--- config.mk ---
export PLATFORM = ihp-sg13g2
export DESIGN_NAME = debounce_sync
export DESIGN_NICKNAME = d
export VERILOG_FILES = /design/src/rtl/debounce_pkg.sv /design/src/rtl/debounce_sync_chain.sv /design/src/rtl/debounce_sync.sv
export SDC_FILE = /design/constraint.sdc
export NUM_CORES = 1
export LEC_CHECK = 0
export BUFFER_PORTS_ARGS = -buffer_cell sg13g2_buf_2
export CORE_AREA = 18 18 81 84
export CTS_CLUSTER_SIZE = 8
export DETAILED_ROUTE_END_ITERATION = 6
export DIE_AREA = 0 0 99 102
export GPL_TIMING_DRIVEN = 0
export SLEW_MARGIN = 20
export SYNTH_ARGS = -nofsm -noshare
export SYNTH_HDL_FRONTEND = slang
export SYNTH_HIERARCHICAL = 1
export SYNTH_SLANG_ARGS = --single-unit
--- constraint.sdc ---
create_clock -name clk -period 2.5 [get_ports clk]
set_input_delay 0.375 -clock clk [delete_from_list [all_inputs] [get_ports clk]]
set_output_delay 0.375 -clock clk [all_outputs]
set_load 0.1 [all_outputs]
--- src/rtl/debounce_pkg.sv ---
// Shared types and defaults for the debounce_sync input conditioner.
package debounce_pkg;

   typedef enum logic [1:0] {
      STABLE_LO = 2'd0,
      WAIT_HI   = 2'd1,
      STABLE_HI = 2'd2,
      WAIT_LO   = 2'd3
   } state_t;

   localparam int   GLITCH_W          = 8;
   localparam int   DEF_SYNC_STAGES   = 2;
   localparam int   DEF_STABLE_CYCLES = 4;
   localparam logic DEF_RESET_LEVEL   = 1'b0;

   // Saturating increment so the debug counter sticks at all-ones.
   function automatic logic [GLITCH_W-1:0] sat_inc(input logic [GLITCH_W-1:0] v);
      return (v == {GLITCH_W{1'b1}}) ? v : v + 1'b1;
   endfunction

endpackage

--- src/rtl/debounce_sync_chain.sv ---
// Multi-flop synchronizer for one asynchronous bit; reusable for any async input.
module sync_chain #(
   parameter int   STAGES      = 2,
   parameter logic RESET_LEVEL = 1'b0
) (
   input  logic clk,
   input  logic reset,
   input  logic async_in,
   output logic sync_out
);

   logic [STAGES-1:0] q;

   always_ff @(posedge clk or posedge reset) begin
      if (reset) q <= {STAGES{RESET_LEVEL}};
      else       q <= {q[STAGES-2:0], async_in};
   end

   assign sync_out = q[STAGES-1];

endmodule

--- src/rtl/debounce_sync.sv ---
// Synchronizes and debounces a raw input; emits edge pulses and an abort counter.
//   state     | meaning
//   STABLE_LO | d_out = 0, watching for synced = 1
//   WAIT_HI   | qualifying a rise, cnt = consecutive 1 samples
//   STABLE_HI | d_out = 1, watching for synced = 0
//   WAIT_LO   | qualifying a fall, cnt = consecutive 0 samples
module debounce_sync
   import debounce_pkg::*;
#(
   parameter int   SYNC_STAGES   = DEF_SYNC_STAGES,
   parameter int   STABLE_CYCLES = DEF_STABLE_CYCLES,
   parameter logic RESET_LEVEL   = DEF_RESET_LEVEL
) (
   input  logic                clk,
   input  logic                reset,
   input  logic                raw_in,
   output logic                d_out,
   output logic                rise_pulse,
   output logic                fall_pulse,
   output logic                busy,
   output logic [GLITCH_W-1:0] glitch_count
);

   localparam int             CNT_W    = (STABLE_CYCLES > 1) ? $clog2(STABLE_CYCLES) : 1;
   localparam logic [CNT_W-1:0] CNT_LAST = CNT_W'(STABLE_CYCLES - 1);
   localparam state_t         RST_STATE = RESET_LEVEL ? STABLE_HI : STABLE_LO;

   logic                synced;
   state_t              state_q, state_d;
   logic [CNT_W-1:0]    cnt_q, cnt_d;
   logic                d_out_d, rise_d, fall_d;
   logic [GLITCH_W-1:0] glitch_d;

   sync_chain #(
      .STAGES      (SYNC_STAGES),
      .RESET_LEVEL (RESET_LEVEL)
   ) u_sync (
      .clk      (clk),
      .reset    (reset),
      .async_in (raw_in),
      .sync_out (synced)
   );

   always_ff @(posedge clk or posedge reset) begin
      if (reset) begin
         state_q      <= RST_STATE;
         cnt_q        <= '0;
         d_out        <= RESET_LEVEL;
         rise_pulse   <= 1'b0;
         fall_pulse   <= 1'b0;
         glitch_count <= '0;
      end else begin
         state_q      <= state_d;
         cnt_q        <= cnt_d;
         d_out        <= d_out_d;
         rise_pulse   <= rise_d;
         fall_pulse   <= fall_d;
         glitch_count <= glitch_d;
      end
   end

   // Outputs are computed one cycle ahead so the pulse lands with the new d_out.
   always_comb begin
      state_d  = state_q;
      cnt_d    = cnt_q;
      d_out_d  = d_out;
      rise_d   = 1'b0;
      fall_d   = 1'b0;
      glitch_d = glitch_count;
      case (state_q)
         STABLE_LO: begin
            if (synced) begin
               state_d = WAIT_HI;
               cnt_d   = CNT_W'(1);
            end
         end
         WAIT_HI: begin
            if (synced) begin
               if (cnt_q == CNT_LAST) begin
                  state_d = STABLE_HI;
                  d_out_d = 1'b1;
                  rise_d  = 1'b1;
                  cnt_d   = '0;
               end else begin
                  cnt_d = cnt_q + CNT_W'(1);
               end
            end else begin
               state_d  = STABLE_LO;
               cnt_d    = '0;
               glitch_d = sat_inc(glitch_count);
            end
         end
         STABLE_HI: begin
            if (!synced) begin
               state_d = WAIT_LO;
               cnt_d   = CNT_W'(1);
            end
         end
         WAIT_LO: begin
            if (!synced) begin
               if (cnt_q == CNT_LAST) begin
                  state_d = STABLE_LO;
                  d_out_d = 1'b0;
                  fall_d  = 1'b1;
                  cnt_d   = '0;
               end else begin
                  cnt_d = cnt_q + CNT_W'(1);
               end
            end else begin
               state_d  = STABLE_HI;
               cnt_d    = '0;
               glitch_d = sat_inc(glitch_count);
            end
         end
         default: begin
            state_d = RST_STATE;
            cnt_d   = '0;
         end
      endcase
   end

   assign busy = (state_q == WAIT_HI) || (state_q == WAIT_LO);

endmodule

==> results of run 1 <==
[per-stage QoR]
stage	hold slack [ps]	instance area, sq um	total power (W)
finish	191	1590	0.00101
global route	206	1590	0.00106
CTS	196	1590	0.00101
detailed placement	190	1530	0.000906
global placement	188	1510	0.000891
floorplan	184	1380	0.000826
[registers in the layout, summed over array words and instances (netlist names)]
| register | count |
|---|---|
| cnt_q | 2 |
| d_out | 1 |
| fall_pulse | 1 |
| glitch_count | 8 |
| rise_pulse | 1 |
| state_q | 2 |
| u_sync/q | 2 |
[routing by layer]
layer	vias to the layer above	GRT usage (%)
Metal5	-	0
Metal4	0	0
Metal3	10	5.39
Metal2	231	9.40
Metal1	302	-
[area by class of cell]
cell class | instances | share of cell area [%]
clock buffers | 5 | 2.85
inverters | 7 | 2.51
repair buffers | 17 | 9.36
multi-input cells | 45 | 31.8
clock inverters | 3 | 1.03
flip-flops and latches | 17 | 52.4
[worst paths after layout]
path | to | slack [ps] | depth (start not counted) | from
worst min register to register | u_sync/q[1] | 190 | 0 | u_sync/q[0]
min in group asynchronous | u_sync/q[1] | 380 | 2 | reset
worst min-delay path | u_sync/q[1] | 190 | 0 | u_sync/q[0]
worst max register to register | glitch_count[6] | 1430 | 3 | glitch_count[1]
max in group asynchronous | rise_pulse | 1820 | 3 | reset
worst max-delay path | busy | 1320 | 2 | state_q[0]
[cells by family after synthesis]
family,share of synthesized area (%)
simple gates,17.4
xor+xnor,3.16
mux,8.03
compound gates,8.16
buf+inv,2.89
flops,60.4
[cells in the mapped netlist]
library cell	n	area (sq um)
or2_2	1	10.9
or4_1	1	14.5
o21ai_1	7	63.5
inv_2	1	7.26
a21o_1	1	12.7
xnor2_1	1	14.5
nand2b_1	1	9.07
nand3_1	3	27.2
xor2_1	2	29.0
nor2_1	2	14.5
dfrbpq_1	17	833
mux2_2	1	20.0
inv_1	6	32.7
mux2_1	5	90.7
a21oi_1	4	36.3
nor3_1	3	27.2
nand2_1	6	43.5
nor4_2	1	21.8
and3_1	3	38.1
nand4_1	3	32.7
[power breakdown]
| group | internal [W] | total [W] | switching [W] |
|---|---|---|---|
| logic | 0.0000918 | 0.000366 | 0.000274 |
| registers | 0.000471 | 0.000531 | 0.0000600 |
| clock network | 0.0000433 | 0.000109 | 0.0000651 |
| total | 0.000606 | 0.00101 | 0.000399 |
[worst max-delay path, delay by kind of cell (launching register included)]
family | cells | cell delay [ps]
buffers and inverters | 2 | 400
flip-flops | 1 | 210
==> flow_metrics.env, run 1 <==
export IMPL_status="finished clean"
export IMPL_vias=543
export IMPL_grt_max_degree=9
export IMPL_grt_pass1_vias=593
export IMPL_cp_end_kind="output port"
export IMPL_grt_pass1_wl_um=3740
export IMPL_clock_latency_ps=200
export IMPL_skew_ps=7.58
export IMPL_path_clk_slew_ps=60
export IMPL_leakage_nw=157
export IMPL_cts_tree="done"
export IMPL_drt_metal2_wl_um=1220
export IMPL_highest_layer="Metal4"
export IMPL_die_area_sq_um=10100
export IMPL_postCtsSetupBuffers=0
export IMPL_grt_antenna_before_repair=0
export IMPL_fmax_mhz=845
export IMPL_ys_ff_latch=17
export IMPL_worst_pin_slew_ps=286
export IMPL_multi_input_area_sq_um=506
export IMPL_rows=17
export IMPL_required_ps=2120
export IMPL_cpPeakStageDelay_ps=250
export IMPL_wl_metal3_um=925
export IMPL_place_gp_congestion=0.476
export IMPL_p_per_area_nw_per_um2=633
export IMPL_gr_total_overflow=0
export IMPL_final_cell_mix="buf_2, dfrbpq_1, inv_1"
export IMPL_holdBufCountCts=0
export IMPL_syn_inst=69
export IMPL_dp_cells=86
export IMPL_slowest_stage="buf_2"
export IMPL_floorplan_die_height_um=102
export IMPL_tns_ps=0
export IMPL_drv_cap=0
export IMPL_finalCritPeriodShare_pct=47.4
export IMPL_yosysSeqAreaShare_pct=60.4
export IMPL_avgSynthCellArea_sq_um=20.0
export IMPL_hold_viol=0
export IMPL_synth_fp_nets=72
export IMPL_fin_ws_ps=1320
export IMPL_layout_area_seq_sq_um=833
export IMPL_cts_root_buf="buf_2"
export IMPL_syn_area_sq_um=1380
export IMPL_ant_nets=0
export IMPL_fanout_violations=0
export IMPL_slew_viol_final=0
export IMPL_final_core_util_pct=39.6
export IMPL_setup_viol=0
export IMPL_area_delta_synth_final_pct=15.3
export IMPL_drt_wl_total_um=2170
export IMPL_grt_use_total_pct=3.60
export IMPL_avgRoutedWirePerCell_um=23.1
export IMPL_cts_sinks=17
export IMPL_route_detailed_drc=0
export IMPL_pre_cts_ws_ps=1450
export IMPL_critPathArrivalTime_ps=810
export IMPL_drive_gt1_share_pct=24.5
export IMPL_min_period_ps=1180
export IMPL_coreArea_sq_um=4010
export IMPL_fillers=254
export IMPL_die_w_um=99
export IMPL_nets=96
export IMPL_fin_cells=94
export IMPL_tapCellCount=0
export IMPL_path_max_fanout=8
export IMPL_ctsResizeCount=0
export IMPL_synth_warnings=4
export IMPL_cts_buffers=5
export IMPL_numPortBuffers=14
export IMPL_yosysUniqueCellTypes=20
export IMPL_dpl_hpwl_um=1610
export IMPL_critPathKind="reg -> out"
export IMPL_min_path_type="reg -> reg"
export IMPL_start_util_pct=34.4
export IMPL_rsz0062_at_grt="no"
export IMPL_ir_drop_mv=2.64
export IMPL_dr_first_iter_drc_count=24
export IMPL_htreeDepth=2
export IMPL_antennaDiodeCount=0
export IMPL_path_cells="buf_1 -> buf_2"
export IMPL_avgViaCountPerCell=5.78
export IMPL_final_common_cell="buf_2"
export IMPL_ctsLongestPathBuffers=2
export IMPL_drt_pass1_iterations=4
export IMPL_slew_headroom_pct=88.6
export IMPL_num_io_pins=15
export IMPL_cp_start_kind="flip-flop"
export IMPL_route_metal4_wl_um=28
Power figures use the tool's default switching activity.
==> inputs of run 2 (changes only) <==
==> constraint.sdc (replaced) <==
create_clock -name clk -period 1 [get_ports clk]
set_input_delay 0.15 -clock clk [delete_from_list [all_inputs] [get_ports clk]]
set_output_delay 0.15 -clock clk [all_outputs]
set_load 0.1 [all_outputs]
==> run 2 against run 1 <==
  * Critical path depth grew 2
  * Register-to-register slack worse by 1400 ps
  * Non-clock buffer count up 4
  * Die area unchanged
  * Cell area up 3.5%
==> flow_metrics.env, run 2 (same netlist as run 1, synthesis figures left out) <==
export IMPL_status="finished clean"
export IMPL_tns_ps=0
export IMPL_gr_total_overflow=0
export IMPL_tapCellCount=0
export IMPL_ir_drop_mv=7.65
export IMPL_path_clk_slew_ps=60
export IMPL_regMostFlops="glitch_count"
export IMPL_finalHoldWorstSlack_ps=46.2
export IMPL_floorplan_die_height_um=102
export IMPL_setup_viol=0
export IMPL_area_delta_synth_final_pct=19.3
export IMPL_largest_register_ffs=8
export IMPL_slew_headroom_pct=89.9
export IMPL_rows=17
export IMPL_antennaDiodeCount=0
export IMPL_drive_gt1_share_pct=35.7
export IMPL_worst_pin_slew_ps=253
export IMPL_fanout_violations=0
export IMPL_fin_ws_ps=32.9
export IMPL_htreeDepth=2
export IMPL_critPathArrivalTime_ps=1060
export IMPL_ant_nets=0
export IMPL_min_period_ps=967
export IMPL_final_cell_mix="buf_2, dfrbpq_2, inv_1"
export IMPL_die_area_sq_um=10100
export IMPL_drt_pass1_iterations=4
export IMPL_avgRoutedWirePerCell_um=21.7
export IMPL_rsz0062_at_grt="yes"
export IMPL_critPathKind="reg -> reg"
export IMPL_cts_root_buf="buf_2"
export IMPL_clock_latency_ps=200
export IMPL_grt_antenna_before_repair=0
export IMPL_grt_pass1_vias=564
export IMPL_route_detailed_drc=0
export IMPL_hold_start="raw_in"
export IMPL_layout_area_seq_sq_um=851
export IMPL_cts_tree="done"
export IMPL_die_w_um=99
export IMPL_cp_end_kind="flip-flop"
export IMPL_numPortBuffers=14
export IMPL_grt_pass1_wl_um=3470
export IMPL_num_io_pins=15
export IMPL_slew_viol_final=0
export IMPL_pre_cts_ws_ps=15.6
export IMPL_avgViaCountPerCell=5.76
export IMPL_cts_buffers=5
export IMPL_cp_start_kind="flip-flop"
export IMPL_final_common_cell="buf_2"
export IMPL_final_core_util_pct=41.0
export IMPL_nets=100
export IMPL_drv_cap=0
export IMPL_place_gp_congestion=0.473
export IMPL_hold_viol=0
export IMPL_rrSetupSlack_ps=30
export IMPL_fin_total_pwr_w=0.00257
export IMPL_required_ps=1090
export IMPL_holdBufCountCts=0
export IMPL_leakage_nw=152
export IMPL_cts_sinks=17
export IMPL_path_max_fanout=6
export IMPL_min_path_type="in -> reg"
export IMPL_ctsLongestPathBuffers=2
export IMPL_grt_max_degree=9
export IMPL_dpl_hpwl_um=1510
export IMPL_multi_input_area_sq_um=506
export IMPL_drt_wl_total_um=2130
export IMPL_start_util_pct=34.4
export IMPL_finalCritPeriodShare_pct=96.7
export IMPL_fillers=259
export IMPL_grt_use_total_pct=3.38
export IMPL_vias=564
export IMPL_cp_startpoint="glitch_count[1]"
export IMPL_dr_first_iter_drc_count=47
export IMPL_p_per_area_nw_per_um2=1560
export IMPL_skew_ps=11.6
export IMPL_fmax_mhz=1030
export IMPL_worstReg2RegStart="glitch_count[1]"
export IMPL_coreArea_sq_um=4010
[run 2: path summary, 6_finish.rpt]
check / cells past startpoint / endpoint
setup / recovery: 4 / glitch_count[6]
max in group asynchronous: 4 / fall_pulse
hold reg to reg: 0 / u_sync/q[1]
hold / removal: 1 / u_sync/q[0]
min in group asynchronous: 2 / u_sync/q[0]
setup reg to reg: 4 / glitch_count[6]
[run 2: cell type report]
type                            count  share of cell area, %
Timing Repair Buffer               21                   11.4
Multi-Input combinational cell     45                   30.8
Clock buffer                        5                   2.76
Clock inverter                      3                  0.992
Inverter                            7                   2.43
Sequential cell                    17                   51.7
[run 2: repair_timing]
item,CTS,global route
setup endpoints to repair,0,7
setup buffers,0,4
gates resized for setup,0,2
[run 2: routing by layer]
metal	vias up	routed length [um]	GRT usage, %
Metal1	310	-	-
Metal2	245	1180	8.42
Metal3	9	923	5.39
Metal4	0	17	0
Metal5	-	0	0
[run 2: power breakdown]
part           internal (W)  total [W]  switching (W)
logic              0.000257   0.000951       0.000694
clock network      0.000108   0.000260       0.000152
registers           0.00121    0.00136       0.000147
total               0.00157    0.00257       0.000993
[run 2: worst max-delay path, stage by stage, from the launching register on]
cell and delay (ps):
dfrbpq_2 220, nand4_1 140, buf_4 120, nor4_2 190, mux2_1 200
[run 2: per-stage QoR]
stage | cells | area [sq um]
after floorplan | 69 | 1400
after global placement | 83 | 1520
after detailed placement | 86 | 1540
after CTS | 94 | 1610
after global routing | 98 | 1650
final | 98 | 1650
==> inputs of run 3 (changes only) <==
--- a/config.mk
+++ b/config.mk
@@ -5,12 +5,14 @@
 export SDC_FILE = /design/constraint.sdc
 export NUM_CORES = 1
 export LEC_CHECK = 0
+export ABC_AREA = 1
 export BUFFER_PORTS_ARGS = -buffer_cell sg13g2_buf_2
 export CORE_AREA = 18 18 81 84
 export CTS_CLUSTER_SIZE = 8
 export DETAILED_ROUTE_END_ITERATION = 6
 export DIE_AREA = 0 0 99 102
 export GPL_TIMING_DRIVEN = 0
+export HOLD_SLACK_MARGIN = 0.02
 export SLEW_MARGIN = 20
 export SYNTH_ARGS = -nofsm -noshare
 export SYNTH_HDL_FRONTEND = slang
==> run 3 against run 2 <==
  * Sequential share of layout area down 1.1 points
  * Combinational power increased by 0.5%
  * Non-clock buffer count rose by 2
  * First-iteration DRC count rose by 40%
  * Sequential power decreased by 4%
  * Sequential cell count unchanged
  * Via count increased by 7.8%
  * Area after synthesis increased by 0.92%
  * Utilization up 0.54 points
  * Critical path depth is 2 higher
  * Critical endpoint unchanged
  * Cell area is 1.3% higher
  * Synthesized cell count rose by 23%
==> flow_metrics.env, run 3 <==
export IMPL_status="finished clean"
export IMPL_cts_buffers=5
export IMPL_synth_main_ff_cell="dfrbpq_1"
export IMPL_slew_headroom_pct=89.9
export IMPL_start_util_pct=34.7
export IMPL_route_metal4_wl_um=33
export IMPL_synth_fp_nets=88
export IMPL_wl_metal3_um=926
export IMPL_critPathKind="reg -> reg"
export IMPL_cts_tree="done"
export IMPL_vias=608
export IMPL_dpl_hpwl_um=1720
export IMPL_avgRoutedWirePerCell_um=20.1
export IMPL_setup_viol=0
export IMPL_cp_buffers_inverters=1
export IMPL_drt_metal2_wl_um=1370
export IMPL_fmax_mhz=1080
export IMPL_synth_area_leaders="dfrbpq_1, nand2_1, inv_1"
export IMPL_final_cell_mix="buf_2, nand2_1, inv_1"
export IMPL_synth_common_cells="nand2_1, dfrbpq_1, inv_1"
export IMPL_stdcell_area_sq_um=1670
export IMPL_grt_use_total_pct=3.62
export IMPL_fillers=265
export IMPL_area_delta_synth_final_pct=19.8
export IMPL_grt_pass1_wl_um=3860
export IMPL_grt_max_degree=9
export IMPL_ys_ff_latch=17
export IMPL_fin_ws_ps=69.8
export IMPL_pre_cts_ws_ps=-243
export IMPL_route_detailed_drc=0
export IMPL_syn_inst=85
export IMPL_cts_root_buf="buf_2"
export IMPL_yosysUniqueCellTypes=16
export IMPL_min_period_ps=930
export IMPL_rows=17
export IMPL_tns_ps=0
export IMPL_slew_viol_final=0
export IMPL_ant_nets=0
export IMPL_worst_pin_slew_ps=252
export IMPL_die_w_um=99
export IMPL_cp_end_kind="flip-flop"
export IMPL_drive_gt1_share_pct=28.4
export IMPL_regMostFlops="glitch_count"
export IMPL_place_gp_congestion=0.470
export IMPL_drv_cap=0
export IMPL_path_cells="nand2_2 -> nor3_2 -> buf_2 -> nand4_1 -> nor3_1 -> nor2_1"
export IMPL_critPathTopFamily="simple AND/OR/NAND/NOR gates"
export IMPL_synth_warnings=4
export IMPL_min_path_type="in -> reg"
export IMPL_grt_antenna_before_repair=0
export IMPL_clock_latency_ps=190
export IMPL_synth_area_leader_cell="dfrbpq_1"
export IMPL_finalCritPeriodShare_pct=93.0
export IMPL_placed_area_sq_um=1550
export IMPL_cp_start_kind="flip-flop"
export IMPL_dp_cells=102
export IMPL_cts_sinks=17
export IMPL_cpPeakStageDelay_ps=210
export IMPL_antennaDiodeCount=0
export IMPL_avgViaCountPerCell=5.24
export IMPL_rsz0062_at_grt="no"
export IMPL_floorplan_die_height_um=102
export IMPL_largest_register_ffs=8
export IMPL_skew_ps=7.32
export IMPL_grt_pass1_vias=646
export IMPL_critPathArrivalTime_ps=1010
export IMPL_holdBufCountCts=0
export IMPL_yosysMostFrequentCell="nand2_1"
export IMPL_coreArea_sq_um=4010
export IMPL_path_max_fanout=5
export IMPL_fin_cells=116
export IMPL_gr_total_overflow=0
export IMPL_nets=118
export IMPL_slowest_stage="dfrbpq_2"
export IMPL_path_clk_slew_ps=60
export IMPL_yosysSeqAreaShare_pct=59.8
export IMPL_fin_total_pwr_w=0.00252
export IMPL_fanout_violations=0
export IMPL_syn_area_sq_um=1390
export IMPL_drt_wl_total_um=2340
export IMPL_final_common_cell="buf_2"
export IMPL_ctsLongestPathBuffers=2
export IMPL_die_area_sq_um=10100
export IMPL_leakage_nw=151
export IMPL_num_io_pins=15
export IMPL_required_ps=1080
export IMPL_numPortBuffers=14
export IMPL_avgSynthCellArea_sq_um=16.4
export IMPL_hold_viol=0
export IMPL_synth_top_area_share_pct=59.8
export IMPL_p_per_area_nw_per_um2=1510
export IMPL_drt_pass1_iterations=4
export IMPL_ir_drop_mv=16.4
export IMPL_htreeDepth=2
export IMPL_dr_first_iter_drc_count=66
export IMPL_tapCellCount=0
==> run 3: cell count changes in the layout (fill, tap and decap cells not counted), moves of 4 or more <==
cell / before / now
dfrbpq_1: 7 / 11
dfrbpq_2: 10 / 6
inv_1: 9 / 17
mux2_1: 5 / 0
nand2_1: 6 / 20
nand3_1: 3 / 7
==> run 3: area by class of cell <==
cell class	count	area [sq um]	share of cell area, %
sequential	17	844	50.6
timing repair buffer	23	203	12.2
multi-input combinational	53	475	28.5
inverter	15	83.5	5.01
clock buffer	5	45.4	2.72
clock inverter	3	16.3	0.979
==> run 3: kinds of logic after synthesis <==
kind of cell / after synthesis / synth area share, %
XOR/XNOR: 4 / 4.17
flip-flops: 17 / 59.8
buffers and inverters: 15 / 6.00
AO/OA/AOI/OAI: 8 / 5.22
AND/OR/NAND/NOR: 41 / 24.8
==> run 3: per-stage QoR <==
| step | hold slack (ps) | utilization, % |
|---|---|---|
| 2_1_floorplan | 182 | - |
| 3_3_place_gp | 187 | 38.1 |
| 3_5_place_dp | 189 | 38.6 |
| 4_1_cts | 42.4 | 40.8 |
| 5_1_grt | 22.0 | 41.6 |
| 6_report | 49.2 | 41.6 |
==> run 3: worst reg2reg max path, stage by stage (launching register included) <==
cell and delay, ps:
dfrbpq_2 210, nand2_2 80, nor3_2 100, buf_2 130, nand4_1 140, nor3_1 120, nor2_1 50
==> run 3: power breakdown <==
group / internal [W] / switching [W] / total, W
combinational: 0.000243 / 0.000713 / 0.000956
sequential: 0.00120 / 0.000100 / 0.00130
clock: 0.000108 / 0.000156 / 0.000265
total: 0.00155 / 0.000969 / 0.00252
==> run 3: final timing paths <==
path                              endpoint  cells past startpoint  slack (ps)            start
max                        glitch_count[6]                      6          70  glitch_count[1]
max reg2reg                glitch_count[6]                      6          70  glitch_count[1]
min reg2reg                    u_sync/q[1]                      0         200      u_sync/q[0]
min                            u_sync/q[0]                      1          50           raw_in
max in group asynchronous         cnt_q[0]                      4         250            reset
min in group asynchronous      u_sync/q[0]                      2         170            reset
==> run 3: timing repair <==
item	in CTS	in global routing
pin swaps	3	2
gates resized for setup	1	3
endpoints found under the setup margin	9	8
setup buffers	3	3
==> run 3: layer usage <==
layer	share of wire, %	global-route usage, %
Metal2	59	9.78
Metal4	1.4	0
Metal5	0	0
Metal3	40	5.17
